### src/rtl/platform_scroll_ctrl.sv
// rtl/platform_scroll_ctrl.sv - per-frame platform scroll/respawn controller owning the position table
// Optional: define PLAT_SCORE_EN to accumulate a saturating height score from applied scroll.
module platform_scroll_ctrl #(
  parameter int          NUM_PLAT    = 16,
  parameter int          SCREEN_W    = 640,
  parameter int          SCREEN_H    = 480,
  parameter int          PLAT_HALF   = 4,
  parameter int          SCROLL_LINE = 160,
  parameter int          MAX_STEP    = 8,
  parameter logic [15:0] LFSR_SEED   = 16'hACE1
) (
  input  logic                    Clk,
  input  logic                    Reset_n,
  input  logic                    frame_tick,
  input  logic [9:0]              BallY,
  output logic [10*NUM_PLAT-1:0]  plat_x_flat,
  output logic [10*NUM_PLAT-1:0]  plat_y_flat,
  output logic [9:0]              scroll_amt_o,
  output logic                    busy,
  output logic                    update_done,
  output logic [15:0]             score
);

  localparam int          IDX_W       = (NUM_PLAT > 1) ? $clog2(NUM_PLAT) : 1;
  localparam logic [10:0] RESPAWN_LIM = 11'(SCREEN_H - 1 + PLAT_HALF);
  localparam logic [9:0]  X_RANGE     = 10'(SCREEN_W - 64);
  localparam logic [9:0]  LAST_IDX    = 10'(NUM_PLAT - 1);

  typedef enum logic [1:0] {IDLE, CALC, UPDATE, DONE} state_t;

  state_t           state_q, state_d;
  logic [9:0]       bally_q, bally_d;
  logic [9:0]       amt_q, amt_d;
  logic [9:0]       scroll_amt_q, scroll_amt_d;
  logic [IDX_W-1:0] idx_q, idx_d;
  logic [15:0]      lfsr_q, lfsr_d;
  logic [9:0]       x_q [NUM_PLAT];
  logic [9:0]       x_d [NUM_PLAT];
  logic [9:0]       y_q [NUM_PLAT];
  logic [9:0]       y_d [NUM_PLAT];

  logic [10:0]      new_y;
  logic [15:0]      lfsr_nxt;
  logic [9:0]       rand_x;
  logic [9:0]       climb;

  function automatic logic [9:0] init_x(input int i);
    return 10'(32 + ((i * 149) % (SCREEN_W - 64)));
  endfunction

  function automatic logic [9:0] init_y(input int i);
    return 10'(SCREEN_H - 16 - 30 * i);
  endfunction

  always_comb begin
    state_d      = state_q;
    bally_d      = bally_q;
    amt_d        = amt_q;
    scroll_amt_d = scroll_amt_q;
    idx_d        = idx_q;
    lfsr_d       = lfsr_q;
    x_d          = x_q;
    y_d          = y_q;

    new_y    = {1'b0, y_q[idx_q]} + {1'b0, amt_q};
    lfsr_nxt = {1'b0, lfsr_q[15:1]} ^ (lfsr_q[0] ? 16'hB400 : 16'h0000);
    // Fold the 10-bit LFSR slice into the usable X span with one conditional subtract.
    rand_x   = (lfsr_nxt[9:0] >= X_RANGE) ? (lfsr_nxt[9:0] - X_RANGE) : lfsr_nxt[9:0];
    climb    = 10'(SCROLL_LINE) - bally_q;

    case (state_q)
      IDLE: begin
        if (frame_tick) begin
          bally_d = BallY;
          state_d = CALC;
        end
      end
      CALC: begin
        if (bally_q < 10'(SCROLL_LINE)) begin
          amt_d   = (climb > 10'(MAX_STEP)) ? 10'(MAX_STEP) : climb;
          idx_d   = '0;
          state_d = UPDATE;
        end else begin
          amt_d        = '0;
          scroll_amt_d = '0;
          state_d      = DONE;
        end
      end
      UPDATE: begin
        if (new_y > RESPAWN_LIM) begin
          lfsr_d       = lfsr_nxt;
          y_d[idx_q]   = 10'(PLAT_HALF);
          x_d[idx_q]   = 10'd32 + rand_x;
        end else begin
          y_d[idx_q]   = new_y[9:0];
        end
        if (10'(idx_q) == LAST_IDX) begin
          scroll_amt_d = amt_q;
          state_d      = DONE;
        end else begin
          idx_d        = idx_q + 1'b1;
        end
      end
      DONE: begin
        state_d = IDLE;
      end
      default: state_d = IDLE;
    endcase
  end

  always_ff @(posedge Clk or negedge Reset_n) begin
    if (!Reset_n) begin
      state_q      <= IDLE;
      bally_q      <= '0;
      amt_q        <= '0;
      scroll_amt_q <= '0;
      idx_q        <= '0;
      lfsr_q       <= LFSR_SEED;
      for (int i = 0; i < NUM_PLAT; i++) begin
        x_q[i] <= init_x(i);
        y_q[i] <= init_y(i);
      end
    end else begin
      state_q      <= state_d;
      bally_q      <= bally_d;
      amt_q        <= amt_d;
      scroll_amt_q <= scroll_amt_d;
      idx_q        <= idx_d;
      lfsr_q       <= lfsr_d;
      x_q          <= x_d;
      y_q          <= y_d;
    end
  end

  for (genvar g = 0; g < NUM_PLAT; g++) begin : g_flat
    assign plat_x_flat[10*g +: 10] = x_q[g];
    assign plat_y_flat[10*g +: 10] = y_q[g];
  end

  assign scroll_amt_o = scroll_amt_q;
  assign busy         = (state_q != IDLE);
  assign update_done  = (state_q == DONE);

`ifdef PLAT_SCORE_EN
  logic [15:0] score_q, score_d;
  logic [16:0] score_sum;

  always_comb begin
    score_sum = {1'b0, score_q} + {7'b0, scroll_amt_q};
    score_d   = score_q;
    if (state_q == DONE) begin
      score_d = score_sum[16] ? 16'hFFFF : score_sum[15:0];
    end
  end

  always_ff @(posedge Clk or negedge Reset_n) begin
    if (!Reset_n) begin
      score_q <= '0;
    end else begin
      score_q <= score_d;
    end
  end

  assign score = score_q;
`else
  assign score = 16'h0000;
`endif

endmodule

### config.mk
export PLATFORM = asap7
export DESIGN_NAME = platform_scroll_ctrl
export DESIGN_NICKNAME = d
export VERILOG_FILES = /design/src/rtl/platform_scroll_ctrl.sv
export SDC_FILE = /design/constraint.sdc
export NUM_CORES = 1
export LEC_CHECK = 0
export BUFFER_PORTS_ARGS = -buffer_cell BUFx2_ASAP7_75t_R
export CORE_UTILIZATION = 44
export CORNER = TC
export CTS_CLUSTER_DIAMETER = 10
export DETAILED_ROUTE_END_ITERATION = 12
export PLACE_DENSITY = 0.66
export SLEW_MARGIN = 20
export SYNTH_ARGS = -nofsm -noshare
export SYNTH_HDL_FRONTEND = slang
export SYNTH_SLANG_ARGS = --single-unit
### constraint.sdc
# times in ps, capacitances in fF
create_clock -name Clk -period 1380 [get_ports Clk]
set_input_delay 414 -clock Clk [delete_from_list [all_inputs] [get_ports Clk]]
set_output_delay 414 -clock Clk [all_outputs]
set_load 1 [all_outputs]
### asap7_excerpts/config.mk
# Excerpt of asap7/config.mk
# A value set with ?= is a default, which the design's own settings replace.
export DONT_USE_CELLS          = *x1p*_ASAP7* *xp*_ASAP7*
export DONT_USE_CELLS          += SDF* ICG*
export PLACE_DENSITY ?= 0.60
export MIN_ROUTING_LAYER       ?= M2
export MIN_CLK_ROUTING_LAYER   ?= M4
export MAX_ROUTING_LAYER       ?= M7
### asap7_excerpts/tech.lef
# Excerpt of asap7/lef/asap7_tech_1x_201209.lef
LAYER M2
  TYPE ROUTING ;
  DIRECTION HORIZONTAL ;
  WIDTH 0.018 ;
  PITCH 0.045 0.036 ;
END M2
LAYER M3
  TYPE ROUTING ;
  DIRECTION VERTICAL ;
  PITCH 0.036 ;
  WIDTH 0.018 ;
END M3
LAYER M4
  TYPE ROUTING ;
  DIRECTION HORIZONTAL ;
  PITCH 0.048 ;
  WIDTH 0.024 ;
END M4
LAYER M5
  TYPE ROUTING ;
  DIRECTION VERTICAL ;
  PITCH 0.048 ;
  WIDTH 0.024 ;
END M5
LAYER M6
  TYPE ROUTING ;
  DIRECTION HORIZONTAL ;
  PITCH 0.064 ;
  WIDTH 0.032 ;
END M6
LAYER M7
  TYPE ROUTING ;
  DIRECTION VERTICAL ;
  PITCH 0.064 ;
  WIDTH 0.032 ;
  TYPE ROUTING ;
  DIRECTION VERTICAL ;
END M7
# Excerpt of asap7/lef/asap7sc7p5t_28_R_1x_220121a.lef
SITE asap7sc7p5t
  CLASS CORE ;
  SIZE 0.054 BY 0.270 ;
END asap7sc7p5t
### asap7_excerpts/setRC.tcl
# Excerpt of asap7/setRC.tcl
# kohm/um and fF/um, for estimates until the routed wires are extracted.
set_layer_rc -layer M2 -resistance 4.62311E-02 -capacitance 1.84542E-01
set_layer_rc -layer M3 -resistance 3.63251E-02 -capacitance 1.53955E-01
set_layer_rc -layer M4 -resistance 2.03083E-02 -capacitance 1.89434E-01
set_layer_rc -layer M5 -resistance 1.93005E-02 -capacitance 1.71593E-01
set_layer_rc -layer M6 -resistance 1.18619E-02 -capacitance 1.76146E-01
set_layer_rc -layer M7 -resistance 1.25311E-02 -capacitance 1.47030E-01
set_wire_rc -signal -resistance 3.23151E-02 -capacitance 1.73323E-01
set_wire_rc -clock -resistance 5.13971E-02 -capacitance 1.44549E-01
### asap7_excerpts/cells.lib
/* Parts of the Liberty data used for synthesis and timing (excerpt, values as in the source). It
   holds, for a selection of cell families, the type with the most total area after synthesis (run
   1). It also covers part of the worst setup path after layout (run 1). Some of that path's arcs
   have their delay table, with only the index points near the path's slews and loads. Where several
   tables fit an arc's edges, the slowest sets its delay; tables that set no delay on this path are
   left out. The other tables are samples, cut to their first index points. All files have the units
   and conditions of the first. Everything else is left out. */
/* asap7/lib/NLDM/asap7sc7p5t_AO_RVT_TT_nldm_211120.lib.gz */
library (asap7sc7p5t_AO_RVT_TT_nldm_211120) {
  delay_model : table_lookup;
  capacitive_load_unit (1,ff);
  leakage_power_unit : "1pW";
  time_unit : "1ps";
  voltage_unit : "1V";
  nom_temperature : 25;
  nom_voltage : 0.7;
  operating_conditions (PVT_0P7V_25C) {
    process : 1;
    temperature : 25;
    voltage : 0.7;
  }
  lu_table_template (delay_template_7x7_x1) {
    variable_1 : input_net_transition;
    variable_2 : total_output_net_capacitance;
  }
  cell (AO222x2_ASAP7_75t_R) {
    area : 0.17496;
    pin (Y) {
      direction : output;
      function : "(A1 * A2) + (B1 * B2) + (C1 * C2)";
      max_capacitance : 92.16;
      timing () {
        related_pin : "A1";
        timing_sense : positive_unate;
        timing_type : combinational;
        when : "(A2 * B1 * !B2 * C1 * !C2)";
        cell_fall (delay_template_7x7_x1) {
          index_1 ("40, 80");
          index_2 ("1.44, 2.88, 5.76");
          values ( \
            "49.585, 53.9854, 60.936", \
            "56.4239, 60.9222, 67.9657" \
          );
        }
      }
    }
    pin (A1) {
      direction : input;
      capacitance : 0.547959;
    }
    pin (A2) {
      direction : input;
      capacitance : 0.514666;
    }
    pin (B1) {
      direction : input;
      capacitance : 0.544398;
    }
    pin (B2) {
      direction : input;
      capacitance : 0.499046;
    }
    pin (C1) {
      direction : input;
      capacitance : 0.589144;
    }
    pin (C2) {
      direction : input;
      capacitance : 0.545787;
    }
  }
  cell (AOI21x1_ASAP7_75t_R) {
    area : 0.11664;
    leakage_power () {
      value : 126.959;
    }
    pin (Y) {
      direction : output;
      function : "(!A1 * !B) + (!A2 * !B)";
      max_capacitance : 23.04;
    }
    pin (A1) {
      direction : input;
      capacitance : 1.11252;
    }
    pin (A2) {
      direction : input;
      capacitance : 0.963289;
    }
    pin (B) {
      direction : input;
      capacitance : 1.13437;
    }
  }
}
/* asap7/lib/NLDM/asap7sc7p5t_INVBUF_RVT_TT_nldm_220122.lib.gz */
library (asap7sc7p5t_INVBUF_RVT_TT_nldm_211120) {
  lu_table_template (delay_template_7x7_x1) {
    variable_1 : input_net_transition;
    variable_2 : total_output_net_capacitance;
  }
  cell (BUFx10_ASAP7_75t_R) {
    area : 0.20412;
    pin (Y) {
      direction : output;
      function : "A";
      max_capacitance : 368.64;
      timing () {
        related_pin : "A";
        timing_sense : positive_unate;
        timing_type : combinational;
        cell_rise (delay_template_7x7_x1) {
          index_1 ("160, 320");
          index_2 ("46.08, 92.16, 184.32");
          values ( \
            "71.3263, 90.4453, 128.637", \
            "87.8187, 106.78, 144.551" \
          );
        }
      }
    }
    pin (A) {
      direction : input;
      capacitance : 1.20694;
    }
  }
}
/* asap7/lib/NLDM/asap7sc7p5t_OA_RVT_TT_nldm_211120.lib.gz */
library (asap7sc7p5t_OA_RVT_TT_nldm_211120) {
  lu_table_template (delay_template_7x7_x1) {
    variable_1 : input_net_transition;
    variable_2 : total_output_net_capacitance;
  }
  power_lut_template (power_template_7x7_x1) {
    variable_1 : input_transition_time;
    variable_2 : total_output_net_capacitance;
  }
  cell (OA211x2_ASAP7_75t_R) {
    area : 0.11664;
    leakage_power () {
      value : 158.446;
    }
    pin (Y) {
      direction : output;
      function : "(A1 * B * C) + (A2 * B * C)";
      max_capacitance : 92.16;
      timing () {
        related_pin : "B";
        timing_sense : positive_unate;
        timing_type : combinational;
        when : "(A1 * !A2 * C)";
        cell_rise (delay_template_7x7_x1) {
          index_1 ("40, 80");
          index_2 ("1.44, 2.88");
          values ( \
            "35.2752, 39.3389", \
            "41.9264, 46.1961" \
          );
        }
      }
      internal_power () {
        related_pin : "C";
        when : "(!A1 * A2 * B)";
        rise_power (power_template_7x7_x1) {
          index_1 ("5, 10, 20");
          index_2 ("1.44, 2.88");
          values ( \
            "0.182451, 0.188444", \
            "0.18054, 0.186668", \
            "0.179179, 0.184837" \
          );
        }
      }
    }
    pin (A1) {
      direction : input;
      capacitance : 0.488092;
    }
    pin (A2) {
      direction : input;
      capacitance : 0.516908;
    }
    pin (B) {
      direction : input;
      capacitance : 0.393812;
    }
    pin (C) {
      direction : input;
      capacitance : 0.404454;
    }
  }
}
/* asap7/lib/NLDM/asap7sc7p5t_SEQ_RVT_TT_nldm_220123.lib */
library (asap7sc7p5t_SEQ_RVT_TT_nldm_220123) {
  lu_table_template (delay_template_7x7) {
    variable_1 : input_net_transition;
    variable_2 : total_output_net_capacitance;
  }
  power_lut_template (passive_power_template_7x1) {
    variable_1 : input_transition_time;
  }
  cell (DFFASRHQNx1_ASAP7_75t_R) {
    area : 0.37908;
    leakage_power () {
      value : 288.555;
    }
    pin (QN) {
      direction : output;
      function : "IQN";
      max_capacitance : 46.08;
      timing () {
        related_pin : "CLK";
        timing_sense : non_unate;
        timing_type : rising_edge;
        cell_fall (delay_template_7x7) {
          index_1 ("10, 20, 40");
          index_2 ("5.76, 11.52, 23.04");
          values ( \
            "82.3745, 103.994, 142.767", \
            "85.7377, 107.359, 146.133", \
            "91.4094, 113.046, 151.79" \
          );
        }
      }
    }
    pin (CLK) {
      direction : input;
      capacitance : 0.462899;
      internal_power () {
        when : "(!D * !RESETN * !SETN * !QN)";
        rise_power (passive_power_template_7x1) {
          index_1 ("5, 10");
          values ( \
            "0.267014, 0.264108" \
          );
        }
      }
    }
    pin (D) {
      direction : input;
      capacitance : 0.561679;
    }
    pin (RESETN) {
      direction : input;
      capacitance : 0.73979;
    }
    pin (SETN) {
      direction : input;
      capacitance : 1.07945;
    }
    ff (IQN,IQNN) {
      clear : "!SETN";
      clocked_on : "CLK";
      next_state : "!D";
      preset : "!RESETN";
    }
  }
}
/* asap7/lib/NLDM/asap7sc7p5t_SIMPLE_RVT_TT_nldm_211120.lib.gz */
library (asap7sc7p5t_SIMPLE_RVT_TT_nldm_211120) {
  lu_table_template (delay_template_7x7_x1) {
    variable_1 : input_net_transition;
    variable_2 : total_output_net_capacitance;
  }
  cell (OR2x2_ASAP7_75t_R) {
    area : 0.08748;
    pin (Y) {
      direction : output;
      function : "(A) + (B)";
      max_capacitance : 92.16;
      timing () {
        related_pin : "A";
        timing_sense : positive_unate;
        timing_type : combinational;
        cell_rise (delay_template_7x7_x1) {
          index_1 ("20, 40");
          index_2 ("1.44, 2.88");
          values ( \
            "23.8738, 27.2537", \
            "29.8404, 33.2585" \
          );
        }
      }
    }
    pin (A) {
      direction : input;
      capacitance : 0.506717;
    }
    pin (B) {
      direction : input;
      capacitance : 0.520764;
    }
  }
}
-- After elaboration in Yosys (flattened, before gate mapping)
Cells that the tools add are included.
- add/subtract/negate cells: 5
- multiply operators: 0
- divide/modulo/power cells: 0
- magnitude comparators: 6
- eq/ne operators: 9
- shifts and indexed selects: 0
- multiplexer cells: 22
- bitwise gates (word level): 5
- reduce and logical (&&, ||, !) cells: 9
- operators by type and width (operator ; count):
    $bwmux 160 ; 2
    $mux 160 ; 1
    $and 144x144->144 ; 1
    $not 144->144 ; 1
    $mux 10 ; 8
    $bmux 10 s4 ; 1
    $demux 10 s4 ; 1
    $pmux 10 s2 ; 1
    $mux 16 ; 1
    $or 16x16->16 ; 1
    $xor 15x16->16 ; 1
    $add 10x10->11 ; 1
    $gt 11x9->1 const B ; 1
    $add 6x10->10 const A ; 1
    $ge 10x10->1 const B ; 1
    $gt 10x4->1 const B ; 1
    $lt 10x8->1 const B ; 1
    $ne 2x2->1 const B ; 5
    $sub 10x10->10 const B ; 1
    $sub 8x10->10 const A ; 1
    $mux 4 ; 2
    $pmux 2 s4 ; 1
    $pmux 4 s2 ; 1
    $reduce_and 2->1 ; 3
    other kinds (13) ; 17
- flip-flop bits (word level): 372
- bits in latches: 0
- memory bits (writable): 0
- memory bits (read-only): 0
- bits of input ports: 13
- output and inout port bits: 348
- logic and storage cells: 94
- memories: 0

-- Logic depth before layout (Yosys ltp)
Gate-level depths: netlist (run 1).
- depth in word-level cells: 8
- depth in mapped cells: 19
- mapped depth without buffers: 14

-- Worst setup path after synthesis (run 1)
Ideal clock, no wire load.
- kind: register to register
- start: register idx_q[1]
- end: register lfsr_q[8]
- library setup time: 26.7 ps
- arrival time: 566.2 ps
- required time: 1353.3 ps
- slack: 787.1 ps
- stages on the path, launching flop included: 18
- path buffers: 5
- clock period less this slack: 592.9 ps
- cells stage by stage: DFFASRHQNx1 BUFx6f BUFx6f BUFx3 OA211x2 OR3x1 AND4x1 OR2x2 FAx1 AO222x2 OAI22x1 AND3x1 XOR2x1 AND5x2 BUFx3 OAI21x1 BUFx3 AOI21x1
- cells in the longest elaborated chain, start to end: 7
- RTL lines (element ; RTL line ; RTL):
    start: declaration ; 35 ; logic [IDX_W-1:0] idx_q, idx_d;
    start signal: assignment ; 128 ; idx_q <= idx_d;
    $not 4->5 (not written as such) ; 65 ; new_y = {1'b0, y_q[idx_q]} + {1'b0, amt_q};
    $bmux 10 s4 ; 65 ;
    $mux 10 (not written as such) (2 in a row) ; 65 ;
    $add 10x10->11 ; 65 ;
    $gt 11x9->1 ; 90 ; if (new_y > RESPAWN_LIM) begin
    $reduce_and 2->1 (no line) ; - ;
    end signal: assignment ; 129 ; lfsr_q <= lfsr_d;
    end: declaration ; 36 ; logic [15:0] lfsr_q, lfsr_d;
Every way passes these cells. The select of a mux whose other input is x is not followed.
A chain may end at the register's enable or synchronous reset.

-- Final worst setup path (run 1)
- start: register idx_q[1]
- end: register x_q, in the netlist plat_x_flat[49]
- cells in the longest elaborated chain, start to end: 7
- elaborated cells on any way between the ends: 13
- those cells by class: add/sub (1); order compare (3); mux (6); bitwise (1); reduce/logical (2)
- RTL lines (element ; RTL line ; RTL):
    $not 4->5 (not written as such) * ; 65, 93 ;
    $bmux 10 s4 ; 65 ;
    $mux 10 (not written as such) (2 in a row) ; 65 ;
    $add 10x10->11 ; 65 ;
    $gt 11x9->1 ; 90 ;
    $reduce_and 2->1 (no line) ; - ;
    end signal: indexed assignment ; 120 ; x_q[i] <= init_x(i);
    end: declaration ; 37 ; logic [9:0] x_q [NUM_PLAT];
Mark *: on every way between the ends. The rest lies on a longest branch, timed or not. The select of a mux whose other input is x is not followed.

-- Use of the excerpt's cells after synthesis (run 1)
- instances and area (cell ; count ; total area (um^2)):
    DFFASRHQNx1 ; 360 ; 136.469
    OA211x2 ; 243 ; 28.344
    AOI21x1 ; 167 ; 19.479
    OR2x2 ; 21 ; 1.837
    AO222x2 ; 1 ; 0.175
    other types (40) ; 1189 ; 93.997
    total ; 1981 ; 280.300

-- Worst setup path after layout (run 1), arc by arc
With extracted wires. A load is pins plus wire; the timer also models wire resistance, so a delay can differ from the table's value at that load.
- kind: register to register
- clock arrival at the launching flip-flop: 93.9 ps
- arcs (cell ; pins ; edge in and out ; input wire delay (ps) ; input transition (ps) ; fanout ; output load (fF) ; cell delay (ps) ; arrival at the output (ps)):
    DFFASRHQNx1 ; CLK->QN ; rise->fall ; 0.0 ; 20.8 ; 26 ; 22.69 ; 142.6 ; 236.4
    BUFx10 ; A->Y ; fall->fall ; 5.7 ; 176.6 ; 125 ; 110.26 ; 71.1 ; 313.3
    NAND2x1 ; A->Y ; fall->rise ; 65.2 ; 223.5 ; 1 ; 0.66 ; 46.4 ; 425.0
    OA211x2 ; B->Y ; rise->rise ; 0.1 ; 45.9 ; 1 ; 0.79 ; 34.4 ; 459.4
    OR3x1 ; C->Y ; rise->rise ; 0.1 ; 17.9 ; 2 ; 1.27 ; 20.8 ; 480.3
    AND4x1 ; C->Y ; rise->rise ; 0.1 ; 15.4 ; 3 ; 2.18 ; 38.8 ; 519.2
    OR2x2 ; A->Y ; rise->rise ; 0.1 ; 29.5 ; 1 ; 1.52 ; 26.9 ; 546.3
    FAx1 ; CI->CON ; rise->fall ; 0.1 ; 11.7 ; 3 ; 2.32 ; 25.7 ; 572.1
    AO222x2 ; A1->Y ; fall->fall ; 0.1 ; 45.0 ; 1 ; 1.19 ; 49.6 ; 621.8
    OAI22x1 ; B2->Y ; fall->rise ; 0.1 ; 14.8 ; 6 ; 5.43 ; 33.5 ; 655.4
    AND3x1 ; C->Y ; rise->rise ; 0.3 ; 68.9 ; 2 ; 3.00 ; 43.0 ; 698.7
    XOR2x1 ; B->Y ; rise->rise ; 0.2 ; 33.4 ; 1 ; 1.17 ; 26.9 ; 725.8
    AND5x2 ; D->Y ; rise->rise ; 0.1 ; 19.0 ; 33 ; 36.04 ; 111.7 ; 837.6
    BUFx10 ; A->Y ; rise->rise ; 8.8 ; 177.9 ; 72 ; 51.03 ; 63.6 ; 910.0
    BUFx24 ; A->Y ; rise->rise ; 22.9 ; 93.6 ; 99 ; 68.36 ; 50.8 ; 983.7
    OAI21x1 ; A2->Y ; rise->fall ; 27.0 ; 94.4 ; 10 ; 10.73 ; 56.7 ; 1067.4
    AOI21x1 ; A2->Y ; fall->rise ; 0.5 ; 86.7 ; 1 ; 0.74 ; 23.4 ; 1091.3
- arrival time: 1091.4 ps
- required time: 1445.7 ps
- slack: 354.4 ps

==> results of run 1 <==
## worst max path at each step
stage / start / end / slack, ps / cells after the start
after floorplan: idx_q[1]$_DFFE_PN0P_ / lfsr_q[8]$_DFFE_PN0P_ / 787 / 17
after global routing: idx_q[1]$_DFFE_PN0P_ / plat_x_flat[49]$_DFFE_PN0P_ / 355 / 16
final: idx_q[1]$_DFFE_PN0P_ / plat_x_flat[49]$_DFFE_PN0P_ / 354 / 16
after detailed placement: idx_q[1]$_DFFE_PN0P_ / plat_x_flat[48]$_DFFE_PN0P_ / 444 / 15
after global placement: idx_q[1]$_DFFE_PN0P_ / plat_x_flat[47]$_DFFE_PN0P_ / 459 / 15
after CTS: idx_q[1]$_DFFE_PN0P_ / plat_x_flat[48]$_DFFE_PN0P_ / 440 / 15
## state kept, by name, summed over array words and instances, names as in the netlist
name and cells:
plat_x_flat 160, plat_y_flat 160, lfsr_q 16, bally_q 10
amt_q 4, idx_q 4, scroll_amt_o 4, state_q 2
## stage by stage
stage / area [um2] / utilization (%) / total power (uW) / setup slack (ps) / std cells
after floorplan: 297 / - / 1060 / 787 / 2361
after global placement: 316 / 50.1 / 1210 / 459 / 2773
after detailed placement: 316 / 50.1 / 1220 / 444 / 2773
after CTS: 325 / 51.4 / 1440 / 440 / 2810
after global routing: 328 / 51.9 / 1510 / 355 / 2823
final: 328 / 51.9 / 1460 / 354 / 2823
## layout by cell type (no fill, tap or decap), drive strengths merged
cell	netlist	layout
OAI22	4	4
AND3	25	25
AO221	6	6
AO22	3	3
AOI211	3	3
MAJ	1	1
OA31	2	2
BUF	176	398
NOR3	12	12
TIEHI	1	360
OR2	21	21
FA	1	1
OR4	10	10
OAI21	26	26
AO32	2	2
TIELO	1	22
DFFASRHQN	360	360
OA211	243	243
OR3	29	29
AOI221	1	1
AO222	1	1
AND5	2	2
XNOR2	14	14
AOI21	167	167
OA21	30	30
OA33	6	6
XOR2	3	3
AOI22	2	2
NAND2	77	77
INV	362	368
CKINVDC	0	1
AND2	45	45
AND4	10	10
AO21	178	178
NOR2	157	157
## worst max-delay path, delay by kind of cell, from the launching register on
family | cells | cell delay [ps]
compound gates | 5 | 198
xor+xnor | 1 | 27
fa+ha+maj | 1 | 26
buf+inv | 3 | 186
flops | 1 | 143
simple gates | 6 | 288
## final cells by class
class                   instances  area (um2)
fillers                      3300         304
flip-flops and latches        360         136
multi-input cells            1081         114
repair buffers                368        30.2
tie cells                     382        16.7
inverters                     362        15.9
clock buffers                  30        7.52
well taps                     233        6.79
clock inverters                 7       0.933
## layer usage
layer,up-vias,wire length (um),global-route usage (%),part of all wire (%)
M5,2,241,2.35,3.2
M7,-,0,0,0
M1,7298,-,-,-
M3,1700,3670,24.1,49
M6,0,0,0,0
M2,11800,2580,27.5,35
M4,234,974,3.36,13
## cells by family after synthesis
family,Yosys count
other cells,2
simple gates,388
buf+inv,538
flops,360
fa+ha+maj,2
compound gates,674
xor+xnor,17
## power by group
group	switching (uW)	total [uW]	leakage, uW	internal (uW)
combinational	464	780	0.190	316
clock	111	227	0.0124	116
sequential	102	457	0.0541	355
total	677	1460	0.257	788
==> flow_results.xml, run 1 <==
<?xml version="1.0" encoding="UTF-8"?>
<metrics>
  <group name="synth">
    <metric name="yosys.cell_types.count" unit="">45</metric>
    <metric name="synth_comb_area_leader" unit="">compound AO/OA/AOI/OAI gates</metric>
    <metric name="synth_top_cell_area_share" unit="%">48.7</metric>
    <metric name="post_synth_instance_area" unit="um2">280</metric>
    <metric name="synthSimpleGateAreaFrac" unit="%">13.1</metric>
    <metric name="yosysWarningCount" unit="">1</metric>
    <metric name="synthArstFlopShare" unit="%">100</metric>
    <metric name="ys_ff_latch" unit="">360</metric>
    <metric name="avgSynthCellArea" unit="um2">0.141</metric>
    <metric name="synth_compound_area_share" unit="%">26.4</metric>
    <metric name="ys.flop_type" unit="">DFFASRHQNx1</metric>
    <metric name="netlist_top_cells_count" unit="">360 x DFFASRHQNx1, 360 x INVx1, 243 x OA211x2</metric>
    <metric name="ys_top_cells_by_area" unit="">DFFASRHQNx1 49%, OA211x2 10%, AOI21x1 6.9%</metric>
    <metric name="syn_inst" unit="">1981</metric>
    <metric name="synth_adder_area_share" unit="%">0.120</metric>
    <metric name="yosysSeqAreaShare" unit="%">48.7</metric>
    <metric name="synth_xor_area_share" unit="%">0.983</metric>
    <metric name="synth_top_cell_by_area" unit="">DFFASRHQNx1</metric>
  </group>
  <group name="timing">
    <metric name="final-max-slew-violation-count" unit="">0</metric>
    <metric name="finalCritPeriodShare" unit="%">74.3</metric>
    <metric name="finalHoldViolCount" unit="">0</metric>
    <metric name="timing.hold.ws" unit="ps">56.5</metric>
    <metric name="fin_setup_tns" unit="ps">0</metric>
    <metric name="clock.fmax" unit="MHz">975</metric>
    <metric name="clock-skew-final" unit="ps">11.0</metric>
    <metric name="setup_viol_count_final" unit="">0</metric>
    <metric name="rsz0062_at_grt" unit="">false</metric>
    <metric name="timing_worst_slew_pin_value" unit="ps">276</metric>
    <metric name="layout_min_cycle_time" unit="ps">1026</metric>
    <metric name="worst_slew_margin_rel" unit="%">13.8</metric>
  </group>
  <group name="worst_setup_path">
    <metric name="worst_path_max_stage_delay" unit="ps">143</metric>
    <metric name="reg2reg_setup_slack" unit="ps">354</metric>
    <metric name="r2r-end" unit="">plat_x_flat[49]$_DFFE_PN0P_</metric>
    <metric name="worstPathMaxFanout" unit="">125</metric>
    <metric name="critPathRequiredTime" unit="ps">1446</metric>
    <metric name="r2r_start" unit="">idx_q[1]$_DFFE_PN0P_</metric>
    <metric name="r2r.worst_path.cells" unit="">16</metric>
    <metric name="worst-setup-path-type" unit="">reg -&gt; reg</metric>
    <metric name="cp-end-kind" unit="">flip-flop</metric>
    <metric name="critical-path-top-cell-by-count" unit="">BUFx10</metric>
    <metric name="cp_data_arrival_time" unit="ps">1091</metric>
    <metric name="worstPathCellList" unit="">BUFx10 &gt; NAND2x1 &gt; OA211x2 &gt; OR3x1 &gt; AND4x1 &gt; OR2x2 &gt; FAx1 &gt; AO222x2 &gt; OAI22x1 &gt; AND3x1 &gt; XOR2x1 &gt; AND5x2 &gt; BUFx10 &gt; BUFx24 &gt; OAI21x1 &gt; AOI21x1</metric>
    <metric name="critPathLaunchType" unit="">flip-flop</metric>
    <metric name="cp_slowest_cell" unit="">DFFASRHQNx1</metric>
  </group>
  <group name="cts">
    <metric name="total_cts_buffers" unit="">21</metric>
    <metric name="cts-hold-fix-buffers" unit="">0</metric>
    <metric name="cts_post_setup_buffers_inserted" unit="">0</metric>
    <metric name="number_of_sinks_driven_by_the_clock_tree" unit="">360</metric>
    <metric name="clk_path_buf_depth" unit="">3</metric>
    <metric name="clock_insertion_delay_at_the_later_pin_of_the_skew_report" unit="ps">95</metric>
    <metric name="htree_levels" unit="">1</metric>
    <metric name="cts.clk_slew.worst_paths" unit="ps">21</metric>
    <metric name="tritoncts" unit="">built</metric>
    <metric name="postCtsResizedCells" unit="">0</metric>
    <metric name="cts-root-buf" unit="">BUFx8</metric>
  </group>
  <group name="floorplan">
    <metric name="chipWidth" unit="um">27.2</metric>
    <metric name="die_y" unit="um">27.2</metric>
    <metric name="core_area" unit="um2">632</metric>
    <metric name="dieArea" unit="um2">742</metric>
    <metric name="start_util" unit="%">44.4</metric>
    <metric name="placement_rows" unit="">93</metric>
    <metric name="pin_count" unit="">361</metric>
  </group>
  <group name="hold_path">
    <metric name="worst_hold_path.endpoint" unit="">scroll_amt_o[0]$_DFFE_PN0P_</metric>
    <metric name="whs_path_cells" unit="">1</metric>
    <metric name="min-delay-path-class" unit="">reg -&gt; reg</metric>
    <metric name="hold_path.startpoint" unit="">scroll_amt_o[0]$_DFFE_PN0P_</metric>
  </group>
  <group name="grt">
    <metric name="grtUsageTotal" unit="%">11.7</metric>
    <metric name="grt_first_pass_wirelength" unit="um">10900</metric>
    <metric name="overflow" unit="">0</metric>
    <metric name="grt_start_max_net_pins" unit="">203</metric>
    <metric name="grt_pass1_vias" unit="">18200</metric>
  </group>
  <group name="route">
    <metric name="detail-route-antenna-nets" unit="">0</metric>
    <metric name="route.detailed.wl_per_inst" unit="um">2.64</metric>
    <metric name="remaining_drc_errors" unit="">0</metric>
    <metric name="num_vias" unit="">21000</metric>
    <metric name="first_iter_violations" unit="">692</metric>
    <metric name="first_pass_iters" unit="">7</metric>
    <metric name="drt_wl_total" unit="um">7460</metric>
    <metric name="route.detailed.vias_per_inst" unit="">7.43</metric>
  </group>
  <group name="place">
    <metric name="detailed_placement_wirelength_estimate" unit="um">5350</metric>
    <metric name="place.gp.congestion" unit="">0.592</metric>
    <metric name="port_buffers" unit="">338</metric>
  </group>
  <group name="layout">
    <metric name="finalNetCount" unit="">2590</metric>
    <metric name="syn_to_final_growth" unit="%">17.1</metric>
    <metric name="diodes" unit="">0</metric>
    <metric name="drive_above_1_share" unit="%">30.2</metric>
  </group>
  <group name="pwr">
    <metric name="vdd.ir_drop.worst" unit="mV">2.19</metric>
    <metric name="power_density" unit="nW/um2">4460</metric>
    <metric name="static-leakage-power" unit="uW">0.257</metric>
  </group>
  <group name="run">
    <metric name="number_of_max_capacitance_violations_reported" unit="">0</metric>
  </group>
  <group name="run_status">
    <metric name="status" unit="">finished, final reports clean</metric>
  </group>
</metrics>
No activity file was read; power rests on OpenSTA's default activity.
==> run 2, diff against run 1 <==
- PLACE_DENSITY: 0.66 -> 0.69
- clock period: 1380 -> 835 ps (I/O delays scaled with it)
==> flow_results.xml, run 2 (synthesis results as in run 1) <==
<?xml version="1.0" encoding="UTF-8"?>
<metrics>
  <group name="route">
    <metric name="route.detailed.vias_per_inst" unit="">7.46</metric>
    <metric name="remaining_drc_errors" unit="">0</metric>
    <metric name="num_vias" unit="">21100</metric>
    <metric name="first_pass_iters" unit="">4</metric>
    <metric name="detail-route-antenna-nets" unit="">0</metric>
    <metric name="first_iter_violations" unit="">598</metric>
    <metric name="route.detailed.wl_per_inst" unit="um">2.63</metric>
    <metric name="drt_wl_total" unit="um">7440</metric>
  </group>
  <group name="worst_setup_path">
    <metric name="worstPathCellList" unit="">BUFx10 &gt; NAND2x1 &gt; OA211x2 &gt; AO21x1 &gt; OA211x2 &gt; OR2x2 &gt; FAx1 &gt; AO222x2 &gt; OAI22x1 &gt; NAND2x1 &gt; AND4x1 &gt; NOR2x1 &gt; BUFx10 &gt; OAI21x1 &gt; AO21x1</metric>
    <metric name="worst_path_max_stage_delay" unit="ps">119</metric>
    <metric name="worst_path_dominant_cell_family" unit="">compound AO/OA/AOI/OAI gates</metric>
    <metric name="worst-setup-path-type" unit="">reg -&gt; reg</metric>
    <metric name="reg2reg_setup_slack" unit="ps">16</metric>
    <metric name="cp_data_arrival_time" unit="ps">890</metric>
    <metric name="timing.critical_path.buf_inv" unit="">2</metric>
    <metric name="cp_slowest_cell" unit="">OAI21x1</metric>
    <metric name="r2r.worst_path.cells" unit="">15</metric>
    <metric name="critPathRequiredTime" unit="ps">906</metric>
    <metric name="critPathLaunchType" unit="">flip-flop</metric>
    <metric name="r2r_start" unit="">idx_q[1]$_DFFE_PN0P_</metric>
    <metric name="worstPathMaxFanout" unit="">126</metric>
    <metric name="r2r-end" unit="">plat_x_flat[55]$_DFFE_PN0P_</metric>
    <metric name="cp-end-kind" unit="">flip-flop</metric>
  </group>
  <group name="grt">
    <metric name="grt_start_max_net_pins" unit="">127</metric>
    <metric name="grt_pass1_vias" unit="">18400</metric>
    <metric name="grt_first_pass_wirelength" unit="um">10900</metric>
    <metric name="grtUsageTotal" unit="%">11.7</metric>
    <metric name="overflow" unit="">0</metric>
  </group>
  <group name="place">
    <metric name="port_buffers" unit="">338</metric>
    <metric name="place.gp.congestion" unit="">0.597</metric>
    <metric name="detailed_placement_wirelength_estimate" unit="um">5380</metric>
  </group>
  <group name="pwr">
    <metric name="net-switching-power" unit="uW">1120</metric>
    <metric name="static-leakage-power" unit="uW">0.258</metric>
    <metric name="vdd.ir_drop.worst" unit="mV">4.20</metric>
    <metric name="comb_power_share" unit="%">52.4</metric>
    <metric name="internal_power" unit="uW">1310</metric>
    <metric name="power.switching_fraction" unit="%">46.1</metric>
    <metric name="clock_power_share" unit="%">16.9</metric>
    <metric name="p_seq_share" unit="%">30.7</metric>
    <metric name="power_density" unit="nW/um2">7410</metric>
  </group>
  <group name="timing">
    <metric name="layout_min_cycle_time" unit="ps">819</metric>
    <metric name="finalCritPeriodShare" unit="%">98.0</metric>
    <metric name="timing_worst_slew_pin_value" unit="ps">257</metric>
    <metric name="clock.fmax" unit="MHz">1220</metric>
    <metric name="worst_slew_margin_rel" unit="%">19.8</metric>
    <metric name="clock-skew-final" unit="ps">13.5</metric>
    <metric name="finalHoldViolCount" unit="">0</metric>
    <metric name="fin_setup_tns" unit="ps">0</metric>
    <metric name="rsz0062_at_grt" unit="">false</metric>
    <metric name="setup_viol_count_final" unit="">0</metric>
    <metric name="final-max-slew-violation-count" unit="">0</metric>
  </group>
  <group name="floorplan">
    <metric name="core_area" unit="um2">632</metric>
    <metric name="placement_rows" unit="">93</metric>
    <metric name="pin_count" unit="">361</metric>
    <metric name="die_y" unit="um">27.2</metric>
    <metric name="start_util" unit="%">44.4</metric>
    <metric name="dieArea" unit="um2">742</metric>
    <metric name="chipWidth" unit="um">27.2</metric>
  </group>
  <group name="cts">
    <metric name="number_of_sinks_driven_by_the_clock_tree" unit="">360</metric>
    <metric name="clock_insertion_delay_at_the_later_pin_of_the_skew_report" unit="ps">98</metric>
    <metric name="cts.clk_slew.worst_paths" unit="ps">17</metric>
    <metric name="cts_post_setup_buffers_inserted" unit="">0</metric>
    <metric name="total_cts_buffers" unit="">22</metric>
    <metric name="cts-root-buf" unit="">BUFx8</metric>
    <metric name="clk_path_buf_depth" unit="">3</metric>
    <metric name="tritoncts" unit="">built</metric>
    <metric name="htree_levels" unit="">1</metric>
    <metric name="postCtsResizedCells" unit="">0</metric>
    <metric name="cts-hold-fix-buffers" unit="">0</metric>
  </group>
  <group name="hold_path">
    <metric name="min-delay-path-class" unit="">reg -&gt; reg</metric>
    <metric name="hold_path.startpoint" unit="">scroll_amt_o[0]$_DFFE_PN0P_</metric>
    <metric name="whs_path_cells" unit="">1</metric>
    <metric name="worst_hold_path.endpoint" unit="">scroll_amt_o[0]$_DFFE_PN0P_</metric>
  </group>
  <group name="run">
    <metric name="number_of_max_capacitance_violations_reported" unit="">0</metric>
  </group>
  <group name="layout">
    <metric name="final_core_utilization" unit="%">52.0</metric>
    <metric name="finalNetCount" unit="">2598</metric>
    <metric name="syn_to_final_growth" unit="%">17.3</metric>
    <metric name="layout_common_cells" unit="">360 x INVx1, 360 x DFFASRHQNx1, 360 x TIEHIx1</metric>
    <metric name="drive_above_1_share" unit="%">30.4</metric>
    <metric name="diodes" unit="">0</metric>
  </group>
  <group name="run_status">
    <metric name="status" unit="">finished, final reports clean</metric>
  </group>
</metrics>
## run 2: changes by cell type in the layout (fill, tap and decap cells not counted)
cell	change
BUFx8	+1
BUFx10	+2
BUFx16f	+2
INVx11	+1
INVx8	+1
BUFx6f	+8
INVx4	+1
INVx5	-1
BUFx2	-2
INVx13	-1
BUFx3	+4
CKINVDCx5p33	-1
INVx3	-1
BUFx24	-4
## run 2: routing by layer
| metal | vias to the layer above | global-route usage [%] | wire [um] |
|---|---|---|---|
| M6 | 2 | 0 | 0 |
| M4 | 252 | 3.11 | 927 |
| M2 | 11900 | 27.7 | 2590 |
| M3 | 1693 | 24.1 | 3680 |
| M1 | 7314 | - | - |
| M7 | - | 0 | 1 |
| M5 | 4 | 2.09 | 245 |
## run 2: power groups by stage
stage / Combinational [uW] / Sequential, uW / Clock, uW
after floorplan: 1060 / 700 / 0
after global placement: 1260 / 755 / 0
after detailed placement: 1270 / 759 / 0
after CTS: 1270 / 749 / 413
after global routing: 1330 / 758 / 428
final: 1280 / 749 / 412
## run 2: stage by stage
stage | setup slack, ps | std cells | cell area, um2 | hold slack, ps | power (uW)
after floorplan | 242 | 2361 | 297 | 54.8 | 1760
after global placement | 123 | 2782 | 317 | 56.4 | 2010
after detailed placement | 110 | 2782 | 317 | 57.4 | 2030
after CTS | 103 | 2822 | 327 | 57.0 | 2430
after global routing | 32.8 | 2833 | 329 | 58.2 | 2520
final | 16.4 | 2833 | 329 | 56.2 | 2440
## run 2: layout make-up
cell class / instances / area (um2)
Clock buffer: 34 / 8.81
Clock inverter: 6 / 0.642
Fill cell: 3247 / 303
Inverter: 362 / 15.9
Multi-Input combinational cell: 1081 / 114
Sequential cell: 360 / 136
Tap cell: 233 / 6.79
Tie cell: 382 / 16.7
Timing Repair Buffer: 375 / 29.7
## run 2: worst max path at each step
stage | startpoint | endpoint | slack, ps | cells past startpoint
floorplan | idx_q[1]$_DFFE_PN0P_ | lfsr_q[8]$_DFFE_PN0P_ | 242 | 17
global placement | idx_q[2]$_DFFE_PN0P_ | plat_x_flat[53]$_DFFE_PN1P_ | 123 | 15
detailed placement | idx_q[2]$_DFFE_PN0P_ | plat_x_flat[50]$_DFFE_PN1P_ | 110 | 15
CTS | idx_q[2]$_DFFE_PN0P_ | plat_x_flat[43]$_DFFE_PN0P_ | 103 | 15
global route | idx_q[1]$_DFFE_PN0P_ | plat_x_flat[45]$_DFFE_PN1P_ | 33 | 15
finish | idx_q[1]$_DFFE_PN0P_ | plat_x_flat[55]$_DFFE_PN0P_ | 16 | 15
